$ cat config.mk
export PLATFORM = asap7
export DESIGN_NAME = dsp_seq_divider
export DESIGN_NICKNAME = d
export VERILOG_FILES = /design/src/rtl/dsp_seq_divider.sv
export SDC_FILE = /design/constraint.sdc
export NUM_CORES = 1
export LEC_CHECK = 0
export BUFFER_PORTS_ARGS = -buffer_cell BUFx2_ASAP7_75t_R
export CAP_MARGIN = 20
export CORE_ASPECT_RATIO = 1.75
export CORE_MARGIN = 1
export CORE_UTILIZATION = 40
export CORNER = BC
export CTS_CLUSTER_SIZE = 10
export DETAILED_ROUTE_END_ITERATION = 7
export PLACE_DENSITY = 0.57
export RECOVER_POWER = 25
export SKIP_LAST_GASP = 1
export SYNTH_ARGS = -nofsm -noshare
export SYNTH_HDL_FRONTEND = slang
export SYNTH_SLANG_ARGS = --single-unit
$ cat constraint.sdc
# times in ps, capacitances in fF
create_clock -name clk -period 473 [get_ports clk]
set_clock_uncertainty 5 [all_clocks]
set_input_delay 47.3 -clock clk [delete_from_list [all_inputs] [get_ports clk]]
set_output_delay 47.3 -clock clk [all_outputs]
set_load 0.5 [all_outputs]
$ cat src/rtl/dsp_seq_divider.sv
// dsp_seq_divider: sequential unsigned restoring divider with a one-cycle subtract mode.
// m=1 divides a by b (one quotient bit per RUN cycle, MSB first). A divisor of zero
// short-circuits to q=all ones, r=a[low half], dz=1. m=0 returns q=a-b with r=0.
// Define DSP_SEQ_DIVIDER_OUTREG_EN to add one output register stage on q, r, dz and done.
// That stage delays the result by one cycle and leaves busy unchanged.
module dsp_seq_divider #(
  localparam int DATA_WIDTH = 4,
  localparam int DIV_WIDTH  = DATA_WIDTH / 2
) (
  input  logic                  clk,
  input  logic                  rst,
  input  logic                  start,
  input  logic                  m,
  input  logic [DATA_WIDTH-1:0] a,
  input  logic [DIV_WIDTH-1:0]  b,
  output logic [DATA_WIDTH-1:0] q,
  output logic [DIV_WIDTH-1:0]  r,
  output logic                  busy,
  output logic                  done,
  output logic                  dz
);

  localparam int CNT_W = $clog2(DATA_WIDTH + 1);

  typedef enum logic [1:0] {
    IDLE = 2'd0,
    RUN  = 2'd1,
    FIN  = 2'd2
  } state_t;

  state_t                state_r, state_s;

  // Captured operands. a_r doubles as the dividend/quotient shift register.
  logic [DATA_WIDTH-1:0] a_r;
  logic [DIV_WIDTH-1:0]  b_r;
  logic                  m_r;
  logic [CNT_W-1:0]      cnt_r;
  logic [DIV_WIDTH:0]    pr_r;

  // Restoring-division step signals.
  logic [DIV_WIDTH:0]    shift_s, diff_s, rem_next_s;
  logic                  fits_s;
  logic                  div_step_s;
  logic                  last_s;

  // Result candidates and the result registers.
  logic [DATA_WIDTH-1:0] res_q_s;
  logic [DIV_WIDTH-1:0]  res_r_s;
  logic                  res_dz_s;
  logic [DATA_WIDTH-1:0] q_r;
  logic [DIV_WIDTH-1:0]  r_r;
  logic                  dz_r, done_r, busy_r;

  // Shift the next dividend bit into the partial remainder, then trial-subtract the divisor.
  always_comb begin
    shift_s    = (pr_r << 1'b1) | {{DIV_WIDTH{1'b0}}, a_r[DATA_WIDTH-1]};
    diff_s     = shift_s - {1'b0, b_r};
    fits_s     = (shift_s >= {1'b0, b_r});
    rem_next_s = shift_s;
    if (fits_s) begin
      rem_next_s = diff_s;
    end else begin
      rem_next_s = shift_s;
    end
  end

  // Only a true divide with a non-zero divisor iterates. Every other case finishes in one RUN cycle.
  always_comb begin
    div_step_s = m_r && (b_r != {DIV_WIDTH{1'b0}});
    last_s     = 1'b0;
    if (div_step_s) begin
      last_s = (cnt_r == CNT_W'(1));
    end else begin
      last_s = 1'b1;
    end
  end

  // Form the result that will be presented in FIN, per mode.
  always_comb begin
    res_q_s  = {DATA_WIDTH{1'b0}};
    res_r_s  = {DIV_WIDTH{1'b0}};
    res_dz_s = 1'b0;
    if (!m_r) begin
      res_q_s  = a_r - {{(DATA_WIDTH - DIV_WIDTH){1'b0}}, b_r};
      res_r_s  = {DIV_WIDTH{1'b0}};
      res_dz_s = 1'b0;
    end else if (b_r == {DIV_WIDTH{1'b0}}) begin
      res_q_s  = {DATA_WIDTH{1'b1}};
      res_r_s  = a_r[DIV_WIDTH-1:0];
      res_dz_s = 1'b1;
    end else begin
      res_q_s  = {a_r[DATA_WIDTH-2:0], fits_s};
      res_r_s  = DIV_WIDTH'(rem_next_s);
      res_dz_s = 1'b0;
    end
  end

  // Next-state logic: IDLE -> RUN on start, RUN -> FIN after the last step, FIN -> IDLE.
  always_comb begin
    state_s = state_r;
    case (state_r)
      IDLE: begin
        if (start) begin
          state_s = RUN;
        end else begin
          state_s = IDLE;
        end
      end
      RUN: begin
        if (last_s) begin
          state_s = FIN;
        end else begin
          state_s = RUN;
        end
      end
      FIN:     state_s = IDLE;
      default: state_s = IDLE;
    endcase
  end

  // State register. Reset has priority over everything.
  always_ff @(posedge clk) begin
    if (rst) begin
      state_r <= IDLE;
    end else begin
      state_r <= state_s;
    end
  end

  // Operand capture in IDLE and one restoring step per RUN cycle.
  // start outside IDLE is simply not looked at.
  always_ff @(posedge clk) begin
    if (rst) begin
      a_r   <= {DATA_WIDTH{1'b0}};
      b_r   <= {DIV_WIDTH{1'b0}};
      m_r   <= 1'b0;
      cnt_r <= {CNT_W{1'b0}};
      pr_r  <= {(DIV_WIDTH + 1){1'b0}};
    end else begin
      case (state_r)
        IDLE: begin
          if (start) begin
            a_r   <= a;
            b_r   <= b;
            m_r   <= m;
            cnt_r <= CNT_W'(DATA_WIDTH);
            pr_r  <= {(DIV_WIDTH + 1){1'b0}};
          end
        end
        RUN: begin
          if (div_step_s) begin
            a_r   <= {a_r[DATA_WIDTH-2:0], fits_s};
            pr_r  <= rem_next_s;
            cnt_r <= cnt_r - CNT_W'(1);
          end
        end
        default: begin
        end
      endcase
    end
  end

  // Result registers are captured on the edge entering FIN.
  // That keeps them valid for the whole FIN cycle, alongside done, and holds them until the next FIN.
  always_ff @(posedge clk) begin
    if (rst) begin
      q_r    <= {DATA_WIDTH{1'b0}};
      r_r    <= {DIV_WIDTH{1'b0}};
      dz_r   <= 1'b0;
      done_r <= 1'b0;
      busy_r <= 1'b0;
    end else begin
      done_r <= (state_r == RUN) && last_s;
      busy_r <= (state_s != IDLE);
      if ((state_r == RUN) && last_s) begin
        q_r  <= res_q_s;
        r_r  <= res_r_s;
        dz_r <= res_dz_s;
      end
    end
  end

  assign busy = busy_r;

`ifdef DSP_SEQ_DIVIDER_OUTREG_EN
  logic [DATA_WIDTH-1:0] q_o_r;
  logic [DIV_WIDTH-1:0]  r_o_r;
  logic                  dz_o_r, done_o_r;

  // Extra output stage: results and done arrive one cycle after FIN.
  always_ff @(posedge clk) begin
    if (rst) begin
      q_o_r    <= {DATA_WIDTH{1'b0}};
      r_o_r    <= {DIV_WIDTH{1'b0}};
      dz_o_r   <= 1'b0;
      done_o_r <= 1'b0;
    end else begin
      q_o_r    <= q_r;
      r_o_r    <= r_r;
      dz_o_r   <= dz_r;
      done_o_r <= done_r;
    end
  end

  assign q    = q_o_r;
  assign r    = r_o_r;
  assign dz   = dz_o_r;
  assign done = done_o_r;
`else
  assign q    = q_r;
  assign r    = r_r;
  assign dz   = dz_r;
  assign done = done_r;
`endif

endmodule

# Yosys cells after proc, flatten, opt, wreduce, memory -nomap -nowiden
# Index checks and enable logic that the tools add are counted.
# Widths: inputs -> output; s select.
[totals] register_bits=23 wordCells=49 in_bits=10
[op_classes] reduce_logical=9 magnitude_cmp=1 n_mux=20 add_sub_neg=3 n_eq_ne=4 n_bitwise=1
[op_table] op="$mux 4" n=4
[op_table] op="$mux 2" n=6
[op_table] op="$pmux 2 s2" n=2
[op_table] op="$pmux 4 s2" n=1
[op_table] op="$mux 3" n=2
[op_table] op="$pmux 3 s2" n=1
[op_table] op="$reduce_bool 2->1" n=3
[op_table] op="$logic_not 2->1" n=2
[op_table] op="$mux 1" n=4
[op_table] op="$ne 2x2->1 const B" n=2
[op_table] op="$sub 4x2->4" n=1
[op_table] op="$eq 3x1->1 const B" n=1
[op_table] op="$ge 3x2->1" n=1
[op_table] op="$or 3x1->3" n=1
[op_table] op="$reduce_and 3->1" n=1
[op_table] op="$sub 3x1->3 const B" n=1
[op_table] op="$eq 2x1->1 const B" n=1
[op_table] op="$logic_and 1x1->1" n=2
[op_table] op="$reduce_and 2->1" n=1
[op_table] op="$sub 2x2->2" n=1

# Longest topological paths before layout
# Gate-level depths: netlist of run 1.
[logic_depth] depth_word=6 ltp_mapped=8 depth_no_buf=7

# Worst setup path after synthesis of run 1
# OpenSTA, ideal clock, no wires.
[synth_path] path_kind="register -> register" start="register b_r[0]" end="register q_r[2] (netlist: q[2])" stages_incl_launch_ff=9 period_less_slack_ps=188.8 n_path_buf=1 setup_slack_ps=284.2 setup_time_ps=13.5 arrival_ps=170.3 path_cell_list="DFFHQNx1 -> BUFx6f -> INVx2 -> AND2x2 -> FAx1 -> XNOR2x2 -> AO21x1 -> AND2x2 -> AOI211x1"
[synth_via] elab_chain_len=4 elab_cells_between_ends=8
[synth_rtl] element="from (decl)" line="35" rtl="logic [DIV_WIDTH-1:0] b_r;"
[synth_rtl] element="from (signal assigned)" line="135" rtl="b_r <= {DIV_WIDTH{1'b0}};"
[synth_rtl] element="parallel branches: the longest is 4 deep, another holds $sub 4x2->4"
[synth_rtl] element="to (signal assigned)" line="167" rtl="q_r <= {DATA_WIDTH{1'b0}};"
[synth_rtl] element="to (signal assigned)" line="176" rtl="q_r <= res_q_s;"
[synth_rtl] element="to (decl)" line="50" rtl="logic [DATA_WIDTH-1:0] q_r;"
# Parallel ways; which one is timed is not known.
# A chain may end at the register's enable or synchronous reset.

# Final worst setup path of run 1
# Same ends and word-level chain as after synthesis.

==> results of run 1 <==
-- cells in the mapped netlist (2+ instances only) --
| cell type | instances |
|---|---|
| AO32x1 | 3 |
| NAND2x1 | 12 |
| OR3x1 | 7 |
| AND2x2 | 7 |
| OR4x1 | 4 |
| AOI211x1 | 4 |
| INVx1 | 19 |
| BUFx3 | 2 |
| BUFx6f | 2 |
| OAI21x1 | 2 |
| XNOR2x2 | 2 |
| NOR2x1 | 4 |
| XOR2x2 | 2 |
| DFFHQNx1 | 22 |
| OA211x2 | 15 |
| AND3x1 | 5 |
| AOI21x1 | 3 |
| OR2x2 | 3 |
| AO21x1 | 3 |
| OA21x2 | 9 |
| INVx2 | 2 |
| BUFx2 | 5 |
-- layout make-up --
class	instances	area, um^2
Sequential cell	22	6.42
Timing Repair Buffer	18	1.31
Multi-Input combinational cell	92	10.1
Fill cell	262	23.0
Clock buffer	3	0.219
Tap cell	64	1.87
Inverter	21	0.948
-- flip-flops by register name (all words and copies together) (netlist names) --
signal / flops
r: 2
q: 4
cnt_r: 3
state_r: 2
b_r: 2
pr_r: 2
a_r: 4
dz: 1
m_r: 1
busy: 1
-- cell usage in the layout (no fill, tap or decap), types with 5 or more instances in the layout --
cell,n
BUFx2,21
OR3x1,7
OA21x2,9
AND2x2,7
OA211x2,15
DFFHQNx1,22
INVx1,19
NAND2x1,12
AND3x1,5
-- stage by stage --
step | std cells | area (um^2) | total power [mW] | utilization, %
finish | 220 | 20.8 | 0.153 | 47.5
global route | 220 | 20.8 | 0.157 | 47.5
CTS | 220 | 20.8 | 0.153 | 47.5
detailed placement | 217 | 20.6 | 0.125 | 47.0
global placement | 217 | 20.6 | 0.125 | 47.0
floorplan | 144 | 18.3 | 0.121 | -
-- worst reg2reg max path, stage by stage, from the launching register on --
cell	delay (ps)
DFFHQNx1	58
INVx2	22
AND2x2	24
FAx1	24
XNOR2x2	30
AO21x1	14
AND2x2	14
AOI211x1	10
-- cell families after synthesis --
logic type	synth area share, %
xor+xnor	3.51
fa+ha+maj	1.12
simple gates	21.2
compound gates	29.3
buf+inv	9.73
flops	35.1
-- power groups by stage --
stage	logic, mW	clock network [mW]	registers [mW]
3_3_place_gp	0.0390	0	0.0861
5_1_grt	0.0409	0.0321	0.0839
2_1_floorplan	0.0380	0	0.0827
6_report	0.0390	0.0303	0.0834
3_5_place_dp	0.0392	0	0.0862
4_1_cts	0.0393	0.0304	0.0835
-- worst max path at each step --
stage / start / endpoint / slack (ps)
after floorplan: b_r[0] / q[2] / 284
after global placement: b_r[0] / q[2] / 272
after detailed placement: b_r[0] / q[2] / 268
after CTS: b_r[0] / q[2] / 263
after global routing: b_r[0] / q[2] / 254
final: b_r[0] / q[2] / 261
-- per-layer routing --
metal / vias up / GRT usage, % / share of wire (%)
M1: 521 / - / -
M2: 704 / 10.8 / 36
M3: 38 / 12.5 / 55
M4: 13 / 1.46 / 4.0
M5: 0 / 2.35 / 4.0
M6: 0 / 0 / 0
M7: - / 0 / 0
==> flow_metrics.py, run 1 <==
metrics = {
    "synthesis": {
        "ys_types": 29,
        "synth.largest_area_cell": "DFFHQNx1",
        "synth.avg_cell_area_um2": 0.127,
        "syn-cell-area_um2": 18.3,
        "ys.warnings.count": 1,
        "async_flop_share_pct": 0,
        "netlist_top_cells_area": "DFFHQNx1 35%, OA211x2 9.6%, NAND2x1 5.7%",
        "synth_seq_cells": 22,
        "yosysTopAreaCellShare_pct": 35.1,
        "syn-num-nets": 155,
        "yosysSeqAreaShare_pct": 35.1,
        "synthCells": 144,
        "synth_ff_type": "DFFHQNx1",
    },
    "worst_setup_path": {
        "path_depth": 7,
        "max_stage_delay_ps": 58,
        "cp_num_buf_inv": 1,
        "critPathMaxFanout": 9,
        "setup.worst_path.start_class": "register",
        "crit_top_cell": "AND2x2",
        "path_cells": "INVx2, AND2x2, FAx1, XNOR2x2, AO21x1, AND2x2, AOI211x1",
        "reg2regPathDepth": 7,
        "crit_family": "flip-flops",
        "r2r_slack_ps": 261,
        "crit_required_ps": 492,
        "cp.arrival_ps": 231,
        "critical-path-slowest-cell": "DFFHQNx1",
        "crit_type": "reg2reg",
        "r2r-end": "q[2]",
        "r2r_start": "b_r[0]",
        "crit_path_end_kind": "register",
    },
    "route": {
        "vias": 1276,
        "routed_wl_um": 347,
        "wl_m3_um": 192,
        "drc_errors": 0,
        "vias_per_cell": 5.80,
        "wl_m2_um": 125,
        "dr.pass1.iters": 4,
        "dr_wl_m4_um": 14,
        "antenna_left": 0,
        "drtIter0Drc": 64,
        "wl_per_cell_um": 1.58,
    },
    "clocking": {
        "cts_buffers": 3,
        "cts_setup_buffers": 0,
        "cts_max_path_buffers": 2,
        "cts.sinks": 22,
        "insertion_delay_ps": 35,
        "clk_pin_slew_ps": 27,
        "ctsHoldBuffers": 0,
        "cts-root-buf": "BUFx2",
        "htree_levels": 1,
        "cts_tree": "built",
        "cts_resized": 0,
    },
    "floorplanning": {
        "fp.dieW_um": 7.11,
        "die_h_um": 10.9,
        "core-area_um2": 43.9,
        "initial_utilization_pct": 41.7,
        "die_area_um2": 77.8,
        "io_pins": 19,
        "num_rows": 32,
    },
    "grt": {
        "grt_pass1_vias": 1282,
        "grt_overflow": 0,
        "grt_max_degree": 15,
        "track_usage_pct": 5.65,
        "grt_first_pass_wirelength_um": 571,
    },
    "worst_hold_path": {
        "hold_path_class": "in2reg",
        "whs_endpoint": "b_r[1]",
        "min-delay-start": "b[1]",
        "whs_path_depth": 2,
    },
    "power": {
        "power_switching_share_pct": 30.2,
        "p_comb_share_pct": 25.5,
        "p_int_uw": 107,
        "ir_worst_vdd_v": 0.00201,
        "p_seq_share_pct": 54.6,
        "power.switching_uw": 46.1,
        "p_per_area_mw_per_mm2": 7330,
        "pwr-share-clk_pct": 19.9,
        "power.leakage_nw": 12.1,
    },
    "timing": {
        "setup_viol": 0,
        "slew_viol_final": 0,
        "period_share_pct": 44.8,
        "final_hold_viol_count": 0,
        "period_minus_slack_ps": 212,
        "rsz0062_at_grt": "false",
        "timing.setup.tns_ps": 0,
        "whs_ps": 24.2,
        "clock.fmax_ghz": 4.72,
        "maxSlewHeadroom_pct": 80.1,
        "fin_ws_ps": 261,
        "tightest_slew_ps": 63.8,
    },
    "finish": {
        "area_growth_pct": 14.0,
        "fin_nets": 169,
        "num_antenna_cells": 0,
        "layout-drive-gt1-share_pct": 41.7,
    },
    "status": {
        "status": "complete, no violations",
    },
    "placement": {
        "place_congestion": 0.514,
        "dp_hpwl_um": 273,
        "io_buffer_count": 18,
        "place_ws_ps": 268,
    },
    "flow_run": {
        "cap_violations": 0,
    },
}
No activity file was read; power rests on OpenSTA's default activity.
==> run 2: changes to the inputs <==
==> constraint.sdc (replaced) <==
# times in ps, capacitances in fF
create_clock -name clk -period 203 [get_ports clk]
set_clock_uncertainty 5 [all_clocks]
set_input_delay 20.3 -clock clk [delete_from_list [all_inputs] [get_ports clk]]
set_output_delay 20.3 -clock clk [all_outputs]
set_load 0.5 [all_outputs]
==> run 2 against run 1 <==
Against the previous run: flip-flop and latch count unchanged; largest cell class unchanged; critical path depth unchanged; count of clock-buffer cells in the layout up 1.
==> flow_metrics.py, run 2 (same netlist as run 1, synthesis figures left out) <==
metrics = {
    "clocking": {
        "cts_buffers": 3,
        "cts.sinks": 22,
        "cts_max_path_buffers": 2,
        "clk_pin_slew_ps": 28,
        "cts-root-buf": "BUFx2",
        "cts_setup_buffers": 0,
        "insertion_delay_ps": 36,
        "htree_levels": 1,
        "cts_tree": "built",
    },
    "worst_setup_path": {
        "cp_num_buf_inv": 1,
        "critPathMaxFanout": 4,
        "crit_path_end_kind": "register",
        "path_cells": "INVx2, AND2x2, FAx1, XNOR2x2, AO21x1, AND2x2, AOI211x1",
        "crit_top_cell": "AND2x2",
        "critical-path-slowest-cell": "DFFHQNx1",
        "crit_type": "reg2reg",
        "crit_required_ps": 223,
        "setup.worst_path.start_class": "register",
        "crit_family": "flip-flops",
        "cp.arrival_ps": 202,
        "max_stage_delay_ps": 51,
    },
    "grt": {
        "track_usage_pct": 6.02,
        "grt_pass1_vias": 1403,
        "grt_overflow": 0,
        "grt_max_degree": 13,
        "grt_first_pass_wirelength_um": 603,
    },
    "route": {
        "drc_errors": 0,
        "routed_wl_um": 365,
        "wl_per_cell_um": 1.56,
        "vias": 1347,
        "wl_m2_um": 124,
        "vias_per_cell": 5.76,
        "wl_m3_um": 208,
        "dr.pass1.iters": 4,
        "drtIter0Drc": 38,
        "dr_wl_m4_um": 18,
        "antenna_left": 0,
        "dr.max_layer_used": "M5",
    },
    "timing": {
        "rsz0062_at_grt": "false",
        "period_minus_slack_ps": 182,
        "slew_viol_final": 0,
        "period_share_pct": 89.8,
        "timing.setup.tns_ps": 0,
        "setup_viol": 0,
        "tightest_slew_ps": 61.7,
        "fin_ws_ps": 20.8,
        "clock.fmax_ghz": 5.49,
        "maxSlewHeadroom_pct": 80.7,
        "final_hold_viol_count": 0,
    },
    "floorplanning": {
        "num_rows": 32,
        "fp.dieW_um": 7.11,
        "die_area_um2": 77.8,
        "core-area_um2": 43.9,
        "initial_utilization_pct": 41.7,
        "io_pins": 19,
        "die_h_um": 10.9,
    },
    "placement": {
        "dp_hpwl_um": 300,
        "placed_area_um2": 21.4,
        "place_congestion": 0.505,
        "io_buffer_count": 18,
        "place_ws_ps": 25.6,
    },
    "finish": {
        "most-common-layout-cells": "25 x BUFx2, 22 x DFFHQNx1, 19 x INVx1",
        "fillers": 258,
        "final_common_cell": "BUFx2",
        "num_antenna_cells": 0,
        "area_growth_pct": 20.6,
        "fin_nets": 182,
        "fin_area_um2": 22.0,
        "layout-drive-gt1-share_pct": 47.1,
    },
    "power": {
        "power.leakage_nw": 13.3,
        "ir_worst_vdd_v": 0.00558,
        "p_per_area_mw_per_mm2": 17300,
    },
    "flow_run": {
        "cap_violations": 0,
    },
    "worst_hold_path": {
        "hold_path_class": "in2reg",
    },
    "status": {
        "status": "complete, no violations",
    },
}
[run 2: routing by layer]
layer | global-route usage [%] | vias to the layer above
M1 | - | 548
M2 | 10.9 | 716
M3 | 14.2 | 68
M4 | 1.19 | 15
M5 | 2.25 | 0
M6 | 0 | 0
M7 | 0 | -
[run 2: path summary, 6_finish.rpt]
kind / start / slack (ps) / cells after the start / endpoint
worst max-delay path: b_r[0] / 21 / 7 / q[2]
worst min register to register: r[1] / 36 / 1 / r[1]
worst min-delay path: start / 0.9 / 2 / busy
worst max register to register: b_r[0] / 21 / 7 / q[2]
[run 2: cell type report]
cell class,instances,area (um^2),area share (%)
clock buffer,4,0.335,1.52
inverter,21,0.948,4.30
multi-input combinational,92,10.1,45.8
sequential,22,6.42,29.1
tap,64,1.87,8.47
timing repair buffer,31,2.39,10.8
[run 2: worst register-to-register path: cells and delay by family (launching register included)]
family / cells / stage delay (ps)
fa+ha+maj: 1 / 23
xor+xnor: 1 / 30
compound gates: 2 / 24
simple gates: 2 / 31
buf+inv: 1 / 8
flops: 1 / 51
[run 2: timing repair]
item                                   4_1_cts  5_1_grt
resized for setup                            0        0
endpoints found under the hold margin        8        0
hold buffers                                 4        0
[run 2: stage by stage]
stage,power [mW],std cells,hold WS (ps),utilization (%)
floorplan,0.281,144,26.4,-
global placement,0.300,226,35.2,48.8
detailed placement,0.301,226,35.0,48.8
CTS,0.382,234,0.166,50.3
global route,0.391,234,0.189,50.3
finish,0.380,234,0.872,50.3
[run 2: where the power goes]
part	switching (mW)	internal [mW]
sequential	0.0120	0.178
combinational	0.0478	0.0580
clock	0.0526	0.0320
total	0.112	0.268
==> run 3: changes to the inputs <==
==> constraint.sdc (replaced) <==
# times in ps, capacitances in fF
create_clock -name clk -period 203 [get_ports clk]
set_clock_uncertainty 5 [all_clocks]
set_input_delay 40.6 -clock clk [delete_from_list [all_inputs] [get_ports clk]]
set_output_delay 40.6 -clock clk [all_outputs]
set_load 0.5 [all_outputs]
==> run 3 against run 2 <==
Against the previous run: global-route usage is 0.10 points higher; combinational power hardly changed; worst hold slack better by 16 ps; via count is 2.9% lower; largest power group unchanged; highest routed layer unchanged; register-to-register slack hardly changed; largest cell class unchanged; non-clock buffer count is 4 lower.
==> flow_metrics.py, run 3 (same netlist as run 1, synthesis figures left out) <==
metrics = {
    "finish": {
        "fin_nets": 178,
        "final_common_cell": "DFFHQNx1",
        "fin_cells": 230,
        "area_growth_pct": 18.9,
        "num_antenna_cells": 0,
        "most-common-layout-cells": "22 x DFFHQNx1, 21 x BUFx2, 19 x INVx1",
        "layout-drive-gt1-share_pct": 45.2,
        "fin_area_um2": 21.7,
    },
    "floorplanning": {
        "initial_utilization_pct": 41.7,
        "core-area_um2": 43.9,
        "num_rows": 32,
        "io_pins": 19,
        "fp.dieW_um": 7.11,
        "die_area_um2": 77.8,
        "die_h_um": 10.9,
    },
    "clocking": {
        "htree_levels": 1,
        "cts_max_path_buffers": 2,
        "clk_pin_slew_ps": 29,
        "cts.sinks": 22,
        "cts_tree": "built",
        "ctsHoldBuffers": 0,
        "insertion_delay_ps": 36,
        "cts-root-buf": "BUFx2",
        "cts_setup_buffers": 0,
        "cts_buffers": 3,
        "cts_resized": 0,
    },
    "worst_hold_path": {
        "whs_endpoint": "b_r[1]",
        "hold_path_class": "in2reg",
        "whs_path_depth": 2,
        "min-delay-start": "b[1]",
    },
    "route": {
        "dr_wl_m4_um": 20,
        "wl_m3_um": 207,
        "vias": 1308,
        "wl_per_cell_um": 1.60,
        "drtIter0Drc": 37,
        "routed_wl_um": 367,
        "dr.pass1.iters": 4,
        "vias_per_cell": 5.69,
        "antenna_left": 0,
        "wl_m2_um": 125,
        "drc_errors": 0,
    },
    "timing": {
        "clock.fmax_ghz": 5.44,
        "final_hold_viol_count": 0,
        "slew_viol_final": 0,
        "timing.setup.tns_ps": 0,
        "rsz0062_at_grt": "false",
        "tightest_slew_ps": 60.5,
        "period_share_pct": 90.5,
        "maxSlewHeadroom_pct": 81.1,
        "setup_viol": 0,
        "period_minus_slack_ps": 184,
    },
    "flow_run": {
        "cap_violations": 0,
    },
    "power": {
        "p_per_area_mw_per_mm2": 17500,
        "power.leakage_nw": 13.1,
        "p_seq_share_pct": 50.1,
        "pwr-share-clk_pct": 22.5,
        "power_switching_share_pct": 29.7,
        "ir_worst_vdd_v": 0.00596,
        "p_comb_share_pct": 27.4,
        "p_int_uw": 267,
        "power.switching_uw": 113,
    },
    "worst_setup_path": {
        "r2r-end": "q[3]",
        "r2r_start": "b_r[1]",
        "crit_required_ps": 157,
        "crit_path_end_kind": "primary output",
        "crit_type": "reg2out",
        "r2r_slack_ps": 20,
        "reg2regPathDepth": 5,
        "setup.worst_path.start_class": "register",
        "critPathMaxFanout": 10,
        "cp.arrival_ps": 138,
    },
    "grt": {
        "grt_max_degree": 15,
        "track_usage_pct": 6.12,
        "grt_overflow": 0,
        "grt_first_pass_wirelength_um": 612,
        "grt_pass1_vias": 1333,
    },
    "placement": {
        "io_buffer_count": 18,
        "place_congestion": 0.515,
        "placed_area_um2": 21.4,
        "dp_hpwl_um": 296,
        "dpl.cell_count": 226,
    },
    "status": {
        "status": "complete, no violations",
    },
}
==> run 3: cell types whose count changed in the layout (fill, tap and decap cells not counted), sizes merged <==
cell	before	now
BUF	35	31
==> run 3: cell type report <==
class                           instances  area, um^2
Clock buffer                            4       0.335
Fill cell                             273        22.1
Inverter                               21       0.948
Multi-Input combinational cell         92        10.1
Sequential cell                        22        6.42
Tap cell                               64        1.87
Timing Repair Buffer                   27        2.10
==> run 3: worst max-delay path by stage <==
| stage | start | end | cells past startpoint |
|---|---|---|---|
| finish | state_r[1] | done | 2 |
| global route | b_r[0] | q[2] | 7 |
| CTS | state_r[1] | done | 2 |
| detailed placement | b_r[1] | q[3] | 5 |
| global placement | b_r[1] | q[3] | 5 |
| floorplan | b_r[0] | q[2] | 8 |
==> run 3: per-stage QoR <==
stage	power [mW]	hold WS (ps)	utilization [%]	setup slack, ps
5_1_grt	0.391	16.0	49.6	14.4
4_1_cts	0.381	16.9	49.6	19.4
6_report	0.380	17.0	49.6	19.3
2_1_floorplan	0.281	34.0	-	14.2
3_3_place_gp	0.300	35.2	48.8	24.2
3_5_place_dp	0.301	35.4	48.8	23.7
==> run 3: routing by layer <==
layer  vias up  GRT usage, %  share of wire (%)
M6           0             0                  0
M3          61          13.7                 56
M1         540             -                  -
M2         691          11.8                 34
M5           0          2.35                3.8
M7           -             0                  0
M4          16          1.46                5.4
==> run 3: power groups by stage <==
stage               combinational (mW)  clock, mW  sequential, mW
global route                     0.109     0.0908           0.191
floorplan                       0.0885          0           0.193
detailed placement               0.104          0           0.197
CTS                              0.104     0.0864           0.190
global placement                 0.104          0           0.196
finish                           0.104     0.0853           0.190
==> run 3: critical path, cell delays in order, from the launching register on <==
cell and delay (ps):
DFFHQNx1 65, INVx1 18, BUFx2 18
